[src/rtl/sdram_cmd_arbiter.sv]
// Round-robin arbiter sharing one SDRAM controller command port between two requesters.
// Read tags are queued so that returned data is routed back to the port that issued the read.
module sdram_cmd_arbiter #(
  parameter int unsigned AddrWidth = 23,
  parameter int unsigned DataWidth = 16,
  parameter int unsigned TagDepth  = 4
) (
  input  logic                 clk12mhz,
  input  logic                 rst,
  input  logic                 p0_trigger,
  input  logic                 p0_write,
  input  logic [AddrWidth-1:0] p0_addr,
  input  logic [DataWidth-1:0] p0_wdata,
  output logic                 p0_ready,
  output logic [DataWidth-1:0] p0_rdata,
  output logic                 p0_rvalid,
  input  logic                 p1_trigger,
  input  logic                 p1_write,
  input  logic [AddrWidth-1:0] p1_addr,
  input  logic [DataWidth-1:0] p1_wdata,
  output logic                 p1_ready,
  output logic [DataWidth-1:0] p1_rdata,
  output logic                 p1_rvalid,
  input  logic                 ctrl_ready,
  output logic                 ctrl_trigger,
  output logic                 ctrl_write,
  output logic [AddrWidth-1:0] ctrl_addr,
  output logic [DataWidth-1:0] ctrl_wdata,
  input  logic [DataWidth-1:0] ctrl_rdata,
  input  logic                 ctrl_rvalid,
  output logic                 err_spurious
);

  localparam int unsigned PtrW = $clog2(TagDepth);
  localparam logic [PtrW:0] TagFull = (PtrW + 1)'(TagDepth);

  typedef enum logic [0:0] {StIdle, StIssue} state_e;

  state_e              state_q;
  logic                grant_q;
  logic                last_grant_q;
  logic [TagDepth-1:0] tag_mem_q;
  logic [PtrW-1:0]     wr_ptr_q;
  logic [PtrW-1:0]     rd_ptr_q;
  logic [PtrW:0]       tag_count_q;

  logic acc, tag_full, tag_empty, elig0, elig1, pick, push, pop;

  assign acc       = ctrl_trigger & ctrl_ready;
  assign p0_ready  = acc & ~grant_q;
  assign p1_ready  = acc & grant_q;
  assign tag_full  = (tag_count_q == TagFull);
  assign tag_empty = (tag_count_q == '0);

  // Reads need a free tag slot; writes never return data, so they bypass the full check.
  assign elig0 = p0_trigger & (p0_write | ~tag_full);
  assign elig1 = p1_trigger & (p1_write | ~tag_full);
  assign pick  = (elig0 & elig1) ? ~last_grant_q : elig1;

  assign push = (state_q == StIssue) & acc & ~ctrl_write;
  assign pop  = ctrl_rvalid & ~tag_empty;

  always_ff @(posedge clk12mhz) begin
    if (rst) begin
      state_q      <= StIdle;
      grant_q      <= 1'b0;
      last_grant_q <= 1'b1;
      ctrl_trigger <= 1'b0;
      ctrl_write   <= 1'b0;
      ctrl_addr    <= '0;
      ctrl_wdata   <= '0;
      tag_mem_q    <= '0;
      wr_ptr_q     <= '0;
      rd_ptr_q     <= '0;
      tag_count_q  <= '0;
      p0_rdata     <= '0;
      p1_rdata     <= '0;
      p0_rvalid    <= 1'b0;
      p1_rvalid    <= 1'b0;
      err_spurious <= 1'b0;
    end else begin
      p0_rvalid <= 1'b0;
      p1_rvalid <= 1'b0;

      unique case (state_q)
        StIdle: begin
          if (elig0 | elig1) begin
            grant_q      <= pick;
            ctrl_write   <= pick ? p1_write : p0_write;
            ctrl_addr    <= pick ? p1_addr : p0_addr;
            ctrl_wdata   <= pick ? p1_wdata : p0_wdata;
            ctrl_trigger <= 1'b1;
            state_q      <= StIssue;
          end
        end
        StIssue: begin
          if (acc) begin
            ctrl_trigger <= 1'b0;
            last_grant_q <= grant_q;
            state_q      <= StIdle;
          end
        end
        default: state_q <= StIdle;
      endcase

      if (push) begin
        tag_mem_q[wr_ptr_q] <= grant_q;
        wr_ptr_q            <= wr_ptr_q + 1'b1;
      end

      if (pop) begin
        rd_ptr_q <= rd_ptr_q + 1'b1;
        if (tag_mem_q[rd_ptr_q]) begin
          p1_rdata  <= ctrl_rdata;
          p1_rvalid <= 1'b1;
        end else begin
          p0_rdata  <= ctrl_rdata;
          p0_rvalid <= 1'b1;
        end
      end else if (ctrl_rvalid) begin
        err_spurious <= 1'b1;
      end

      case ({push, pop})
        2'b10:   tag_count_q <= tag_count_q + 1'b1;
        2'b01:   tag_count_q <= tag_count_q - 1'b1;
        default: tag_count_q <= tag_count_q;
      endcase
    end
  end

endmodule

[config.mk]
export PLATFORM = asap7
export DESIGN_NAME = sdram_cmd_arbiter
export DESIGN_NICKNAME = d
export VERILOG_FILES = /design/src/rtl/sdram_cmd_arbiter.sv
export SDC_FILE = /design/constraint.sdc
export NUM_CORES = 1
export LEC_CHECK = 0
export ABC_CLOCK_PERIOD_IN_PS = 240
export BUFFER_PORTS_ARGS = -buffer_cell BUFx2_ASAP7_75t_R
export CAP_MARGIN = 20
export CORE_AREA = 1 1 15.5 12.1
export CORNER = BC
export CTS_BUF_LIST = BUFx2_ASAP7_75t_R BUFx4_ASAP7_75t_R BUFx8_ASAP7_75t_R
export CTS_CLUSTER_DIAMETER = 50
export DETAILED_ROUTE_END_ITERATION = 8
export DIE_AREA = 0 0 16.5 13.1
export GPL_ROUTABILITY_DRIVEN = 0
export PLACE_DENSITY = 0.66
export SETUP_SLACK_MARGIN = 2.0
export SYNTH_ARGS = -nofsm -noshare
export SYNTH_HDL_FRONTEND = slang
export SYNTH_SLANG_ARGS = --single-unit
[constraint.sdc]
# times in ps, capacitances in fF
create_clock -name clk12mhz -period 240 [get_ports clk12mhz]
set_clock_uncertainty 15 [all_clocks]
set_input_delay 48 -clock clk12mhz [delete_from_list [all_inputs] [get_ports clk12mhz]]
set_output_delay 48 -clock clk12mhz [all_outputs]
set_load 1 [all_outputs]
==> metrics, run 1 <==
outcome=finished, final reports clean; die width=16.50 um; first-pass GRT wire length=2273 um; Synth Flop Type=DFFHQNx1; max-slew violation count=0; final hold violation count=0; RSZ-0062 raised after global routing=false; I/O pin cnt=180; endpoint class of the critical path=output port; CP arrival=152 ps; Synth area leaders=DFFHQNx1 (43%), OA211x2 (15%), NAND2x1 (12%); register share of total power=0.487; VDD IR max=0.005820 V; drt total wl=1445 um; total chip power=1.479 mW; Switching Share=0.3063; Yosys reg bits=90; post-synth top area cell=DFFHQNx1; Vias/cell=6.389; Finish-stage setup viols=0; final setup TNS=0 ps; remaining antenna violation count=0; Synth top area share=0.4267; post-detail-place hpwl=1104 um; maximum fanout along the worst path=7; startpoint types=flip-flop; mean post-synth cell area=0.1211 um^2; most frequent cells after synthesis=DFFHQNx1 (90), INVx1 (90), NAND2x1 (84); Clock Path Buffers=2; sequential-to-total area share from yosys stat=0.4267; Max-Cap Viols=0; H-tree Lvls=3; Final Cycle Share=0.8938; Worst-path clk slew=21 ps; Starting Density=0.3935; PortBufs=179; Max Fclk=4662 MHz; switching power=0.4532 mW; Post-synth ARST share=0; Core Region=156.3 um^2; Inst Count DP=750; Hold/Removal Path Class=input port to flip-flop; Comb power frac=0.302; worst setup path class=flip-flop to output port; Worst-Skew Late Latency=49 ps; largest net degree at the start of global routing=55; Final min period=214.5 ps; CTS tree=built; Iteration-0 DRC Markers=123; Syn. warnings=1; M3 wire len=624 um; M2 Routed Length=553 um; First-pass DRT Iterations=4; max_slew headroom=0.8201; Syn-to-layout area delta=27.19%; GR Overflow Total=0; Die Ht=13.10 um; CP Data Required Time=177 ps; Total Routing Usage GR=0.08144; Diodes inserted=0; Clock Sinks=90; Root Driver=BUFx4; CTS buffer count=9; Synth Cell Area=61.50 um^2; power share of the clock group=0.211; R2R setup slack=28 ps; die area=216.2 um^2; post-synthesis cell type count=22; Residual DRC=0; final net count=789; DR vias=4932; net count after synthesis=610; Syn Inst Count=508; pwr/cell area=18910 nW/um^2; DR WL/cell=1.872 um; Slew @ Worst Pin=57.56 ps; vias in the first global route=4949; Leak Pwr=49.07 nW; non-filler cells, final=772; FP Rows=40; cell-internal power=1.026 mW; layout cell share with drive strength beyond 1=0.5043; WL M4=188 um
==> logic make-up (layout without fill, tap and decap cells) <==
group | Yosys count | after routing | synth area share
simple gates | 157 | 157 | 0.2243
compound gates | 134 | 134 | 0.2354
buf+inv | 124 | 308 | 0.1057
flops | 90 | 90 | 0.4267
xor+xnor | 3 | 3 | 0.007824
==> power by group through the flow <==
stage | sequential, mW | combinational, mW | clock (mW)
2_1_floorplan | 0.738 | 0.314 | 0
6_report | 0.720 | 0.446 | 0.313
4_1_cts | 0.721 | 0.448 | 0.318
5_1_grt | 0.724 | 0.471 | 0.333
3_5_place_dp | 0.743 | 0.445 | 0
3_3_place_gp | 0.742 | 0.441 | 0
==> worst max-delay path, stage by stage, from the launching register on <==
cell	delay (ps)
DFFHQNx1	41
INVx1	23
AND3x1	24
BUFx2	14
==> stage by stage <==
step / cell area [um^2] / util / hold slack, ps / setup WS (ps)
final: 78.22 / 0.5005 / 2.968 / 25.48
after floorplan: 61.50 / - / 28.70 / 27.08
after global routing: 78.22 / 0.5005 / 0.1405 / 17.65
after CTS: 77.86 / 0.4981 / 0.9069 / 24.70
after global placement: 76.33 / 0.4883 / 30.07 / 18.17
after detailed placement: 76.33 / 0.4883 / 30.58 / 17.00
==> final cells by class <==
type	instances	area, um^2
tap	80	2.333
fill	833	78.08
clock buffer	9	0.9185
timing repair buffer	202	15.50
inverter	90	3.937
sequential	90	26.24
clock inverter	7	0.5395
multi-input combinational	294	28.75
==> cells in the final DEF, fill, tap and decap left out, types with 9 or more instances in the layout <==
cell type    n
AND2x2      44
AO21x1      44
BUFx2      185
BUFx4        9
BUFx6f       9
DFFHQNx1    90
INVx1       90
NAND2x1     84
OA211x2     77
OR3x1       11
==> worst paths after layout <==
check,start,to,cells after the start
setup / recovery,grant_q,p1_ready,3
hold / removal,ctrl_rdata[10],p0_rdata[10],2
setup reg to reg,tag_count_q[0],ctrl_wdata[2],6
hold reg to reg,tag_mem_q[2],tag_mem_q[2],2
==> layer usage <==
layer,up-vias,global-route usage,share of wire
M2,2476,0.1845,0.38
M7,-,0,0
M6,0,0,0
M3,349,0.1462,0.43
M1,2004,-,-
M4,103,0.04704,0.13
M5,0,0.02499,0.055
==> state kept, by name, summed over array words and instances, names as in the netlist <==
register      cells
ctrl_addr        23
ctrl_trigger      1
ctrl_wdata       16
ctrl_write        1
err_spurious      1
grant_q           1
last_grant_q      1
p0_rdata         16
p0_rvalid         1
p1_rdata         16
p1_rvalid         1
rd_ptr_q          2
state_q           1
tag_count_q       3
tag_mem_q         4
wr_ptr_q          2
==> timing repair <==
item | CTS | global route
hold buffers | 1 | 5
endpoints found under the setup margin | 0 | 0
resized for setup | 0 | 0
setup buffers | 0 | 0
endpoints found under the hold margin | 4 | 5
Power figures use the tool's default switching activity.
==> run 2, diff against run 1 <==
CTS_BUF_LIST = unset   (was BUFx2_ASAP7_75t_R BUFx4_ASAP7_75t_R BUFx8_ASAP7_75t_R)
==> run 2 against run 1 <==
Effect of this change: first-iteration DRC count rose by 14%; core utilization grew 0.64 points; final area rose by 1.3%; worst setup slack improved by 0.55 ps; clock-buffer cell count increased by 4; register-to-register slack is essentially flat; combinational power hardly changed; flip-flop and latch count unchanged; critical path depth unchanged; largest power group unchanged; largest cell class unchanged; highest routed layer unchanged; die area stayed put; global-route usage unchanged.
==> metrics, run 2 (synthesis results as in run 1) <==
final net count=786 (-0.38%); CP Cell Sequence=INVx1, AND3x1, BUFx2; post-CTS setup buffers=0 (unchanged); First-pass DRT Iterations=4 (unchanged); first-pass GRT wire length=2276 um (+0.13%); Total Routing Usage GR=0.08144 (unchanged); GR Overflow Total=0 (unchanged); die area=216.2 um^2 (unchanged); Root Driver=BUFx4; Final min period=214.0 ps (-0.5493 ps); die width=16.50 um (unchanged); M4 usage=0.04704 (unchanged); max_slew headroom=0.8183 (-0.001825); I/O pin cnt=180 (unchanged); max-slew violation count=0 (unchanged); Final Cycle Share=0.8915 (-0.002289); Top reg by flops=ctrl_addr; H-tree Lvls=3 (unchanged); Vias/cell=6.377 (-0.18%); outcome=finished, final reports clean; remaining antenna violation count=0 (unchanged); CP arrival=151 ps (about the same); final hold violation count=0 (unchanged); RSZ-0062 raised after global routing=false; Worst-Skew Late Latency=49 ps (about the same); Max-Cap Viols=0 (unchanged); setup ws final=26.03 ps (+0.5493 ps); CP delay by family, top=flip-flops; Residual DRC=0 (unchanged); vias in the first global route=4944 (-0.10%); commonest non-fill, non-tap cell in the layout=BUFx2; Leak Pwr=50.31 nW (+2.5%); Diodes inserted=0 (unchanged); Starting Density=0.3935 (unchanged); worst setup path class=flip-flop to output port; startpoint types=flip-flop; Core Region=156.3 um^2 (unchanged); Slew @ Worst Pin=58.15 ps (+0.5840 ps); Worst-path clk slew=21 ps (about the same); global-route M2 utilization=0.1845 (unchanged); slowest CP cell=DFFHQNx1; M3 Use GR=0.1462 (unchanged); buffer and inverter count on the worst path=2 (unchanged); Placement Cell Area=76.33 um^2 (unchanged); maximum fanout along the worst path=7 (unchanged); Clock Path Buffers=2 (unchanged); most used routing layer=M2; Finish-stage setup viols=0 (unchanged); Die Ht=13.10 um (unchanged); layout cell share with drive strength beyond 1=0.5022 (-0.002158); CTS buffer count=9 (unchanged); CP Data Required Time=177 ps (about the same); crit-path max cell delay=41 ps (about the same); largest net degree at the start of global routing=55 (unchanged); DR vias=4904 (-0.57%); FILL cells=818 (-1.8%); post-route cell area=79.23 um^2 (+1.3%); PortBufs=179 (unchanged); Max Fclk=4674 MHz (+0.26%); post-detail-place hpwl=1104 um (unchanged); CTS tree=built; DR WL/cell=1.869 um (-0.17%); drt total wl=1437 um (-0.55%); VDD IR max=0.006231 V (+7.1%); endpoint class of the critical path=output port; most frequent cells in the layout=BUFx2 (182), INVx1 (90), DFFHQNx1 (90), NAND2x1 (84), OA211x2 (77); Iteration-0 DRC Markers=140 (+14%); final setup TNS=0 ps (unchanged); Hold/Removal Path Class=input port to flip-flop; Place WS=17.00 ps (unchanged); Syn-to-layout area delta=28.83%; pwr/cell area=20990 nW/um^2 (+11%); FP Rows=40 (unchanged); Clock Sinks=90 (unchanged); Largest register FFs=23 (unchanged)
-- run 2: changes by cell type in the layout (fill, tap and decap cells not counted) --
cell,previous run,this run
BUFx2,185,182
INVx4,3,0
INVx2,1,0
BUFx24,0,3
BUFx12,0,1
-- run 2: timing repair --
action,4_1_cts,5_1_grt
gates resized for setup,0,0
endpoints found under the hold margin,4,2
hold buffers,1,2
-- run 2: metrics by stage --
stage | power, mW | std cells | hold WS [ps] | util
floorplan | 1.051 | 508 | 28.70 | -
global placement | 1.183 | 750 | 30.07 | 0.4883
detailed placement | 1.188 | 750 | 30.58 | 0.4883
CTS | 1.671 | 767 | 0.8932 | 0.5060
global route | 1.712 | 769 | 0.01131 | 0.5069
finish | 1.663 | 769 | 3.088 | 0.5069
-- run 2: worst paths after layout --
| check | startpoint | endpoint | cells past startpoint | slack, ps |
|---|---|---|---|---|
| max reg2reg | tag_count_q[0] | ctrl_wdata[2] | 6 | 27 |
| min | ctrl_rdata[10] | p0_rdata[10] | 2 | 3 |
| min reg2reg | tag_mem_q[2] | tag_mem_q[2] | 2 | 30 |
| max | grant_q | p1_ready | 3 | 26 |
-- run 2: per-layer routing --
| metal | share of wire | wire length (um) |
|---|---|---|
| M2 | 0.38 | 552 |
| M3 | 0.43 | 617 |
| M4 | 0.13 | 185 |
| M5 | 0.056 | 81 |
| M6 | 0 | 0 |
| M7 | 0 | 0 |
-- run 2: final cells by class --
cell class,count,area [um^2],area share
sequential,90,26.24,0.3312
multi-input combinational,294,28.75,0.3629
clock buffer,13,2.464,0.03110
clock inverter,3,0.2187,0.002760
timing repair buffer,199,15.28,0.1929
tap,80,2.333,0.02944
inverter,90,3.937,0.04969
-- run 2: power breakdown --
part	total [mW]	switching (mW)	internal, mW
logic	0.445	0.196	0.249
registers	0.720	0.0499	0.670
clock network	0.498	0.208	0.290
==> run 3, diff against run 2 <==
GPL_TIMING_DRIVEN = 0   (was unset)
==> run 3 against run 2 <==
Effect of this change: first-iteration DRC count decreased by 10%; wire length increased by 7.2%; critical endpoint is now p0_rdata[14]; flip-flop and latch count unchanged.
==> metrics, run 3 (synthesis results as in run 1) <==
outcome=finished, final reports clean; switching power=0.4932 mW (+8.7%); Max-Cap Viols=0 (unchanged); Starting Density=0.3935 (unchanged); final hold violation count=0 (unchanged); Clock Path Buffers=2 (unchanged); Worst-Skew Late Latency=51 ps (+2 ps); Syn-to-layout area delta=32.24%; Vias/cell=6.388 (+0.17%); remaining antenna violation count=0 (unchanged); endpoint class of the critical path=flip-flop; Die Ht=13.10 um (unchanged); FP Rows=40 (unchanged); drt total wl=1540 um (+7.2%); Final Cycle Share=0.9515 (+0.05997); Diodes inserted=0 (unchanged); power share of the clock group=0.285 (-0.014); CP arrival=256 ps (+105 ps); Comb power frac=0.276 (+0.008); largest net degree at the start of global routing=19 (-65%); combined area of the multi-input logic cells=28.75 um^2 (unchanged); final setup TNS=0 ps (unchanged); CTS buffer count=9 (unchanged); Core Region=156.3 um^2 (unchanged); die area=216.2 um^2 (unchanged); I/O pin cnt=180 (unchanged); setup ws final=11.64 ps (-14.39 ps); max-slew violation count=0 (unchanged); CP Data Required Time=268 ps (+91 ps); first-pass GRT wire length=2305 um (+1.3%); Root Driver=BUFx4; Fin Hold WS=6.624 ps (+3.536 ps); die width=16.50 um (unchanged); Final min period=228.4 ps (+14.39 ps); max_slew headroom=0.8248 (+0.006541); Finish-stage setup viols=0 (unchanged); Largest register FFs=23 (unchanged); Iteration-0 DRC Markers=126 (-10%); commonest non-fill, non-tap cell in the layout=BUFx2; Hold/Removal Path Class=input port to flip-flop; post-CTS setup buffers=0 (unchanged); Switching Share=0.3005 (+0.02778); VDD IR max=0.006580 V (+5.6%); CTS tree=built; H-tree Lvls=3 (unchanged); startpoint types=flip-flop; DR WL/cell=1.927 um (+3.1%); RSZ-0062 raised after global routing=false; Max Fclk=4379 MHz (-6.3%); Residual DRC=0 (unchanged); Place WS=8.253 ps (-8.747 ps); post-detail-place hpwl=1185 um (+7.3%); FILL cells=854 (+4.4%); Top reg by flops=ctrl_addr; DR vias=5104 (+4.1%); First-pass DRT Iterations=2 (-2); fin util=0.5203 (+0.01343); most frequent cells in the layout=BUFx2 (223), INVx1 (90), DFFHQNx1 (90), NAND2x1 (84), OA211x2 (77); cell-internal power=1.148 mW (-5.1%); Leak Pwr=50.53 nW (+0.44%); CTS Hold Bufs=7 (+6); Clock Sinks=90 (unchanged); Slew @ Worst Pin=56.05 ps (-2.093 ps); register share of total power=0.439 (+0.006); Worst-path clk slew=23 ps (about the same); worst setup path class=flip-flop to flip-flop; Total Routing Usage GR=0.08471 (+0.003267); pwr/cell area=20180 nW/um^2 (-3.9%); maximum fanout along the worst path=10 (+3); post-cts resize count=0 (unchanged); layout cell share with drive strength beyond 1=0.5229 (+0.02077); PortBufs=178 (-0.56%); register area=26.24 um^2 (unchanged); final net count=816 (+3.8%); vias in the first global route=4854 (-1.8%); GR Overflow Total=0 (unchanged)
-- run 3: cell count changes in the layout (fill, tap and decap cells not counted), sizes merged --
cell / before / now
BUF: 212 / 240
CKINVDC: 0 / 4
INV: 93 / 91
-- run 3: through the flow --
stage | instances | power [mW] | cell area (um^2)
finish | 799 | 1.641 | 81.33
global route | 799 | 1.693 | 81.33
CTS | 789 | 1.645 | 80.60
detailed placement | 766 | 1.191 | 76.81
global placement | 766 | 1.188 | 76.81
floorplan | 508 | 1.051 | 61.50
-- run 3: final cells by class --
type	instances	share of cell area
clock inverter	5	0.01829
inverter	90	0.04840
clock buffer	11	0.02205
sequential	90	0.3227
multi-input combinational	294	0.3535
buffer	34	0.03155
tap	80	0.02868
timing repair buffer	195	0.1748
-- run 3: path summary, 6_finish.rpt --
path                                      from            to  slack (ps)  cells after the start
worst max-delay path            tag_count_q[0]  p0_rdata[14]          12                      7
worst min-delay path                ctrl_ready  ctrl_trigger           7                      3
worst max register to register  tag_count_q[0]  p0_rdata[14]          12                      7
worst min register to register    tag_mem_q[2]  tag_mem_q[2]          31                      2
-- run 3: power by group through the flow --
stage | logic (mW) | registers (mW) | clock network (mW)
global route | 0.478 | 0.724 | 0.490
detailed placement | 0.448 | 0.743 | 0
finish | 0.453 | 0.720 | 0.468
CTS | 0.453 | 0.720 | 0.472
global placement | 0.446 | 0.742 | 0
floorplan | 0.314 | 0.738 | 0
-- run 3: routing by layer --
metal / wire [um] / up-vias / global-route usage / part of all wire
M5: 98 / 0 / 0.03104 / 0.064
M3: 635 / 358 / 0.1441 / 0.41
M2: 609 / 2576 / 0.1995 / 0.40
M6: 0 / 0 / 0 / 0
M7: 0 / - / 0 / 0
M4: 196 / 112 / 0.04593 / 0.13
M1: - / 2058 / - / -
-- run 3: worst max-delay path: stages, from the launching register on --
cell      delay (ps)
DFFHQNx1          49
AND2x2            25
AO21x1            23
OR3x1             22
BUFx2             20
BUFx2             31
NAND2x1           13
OA211x2           20
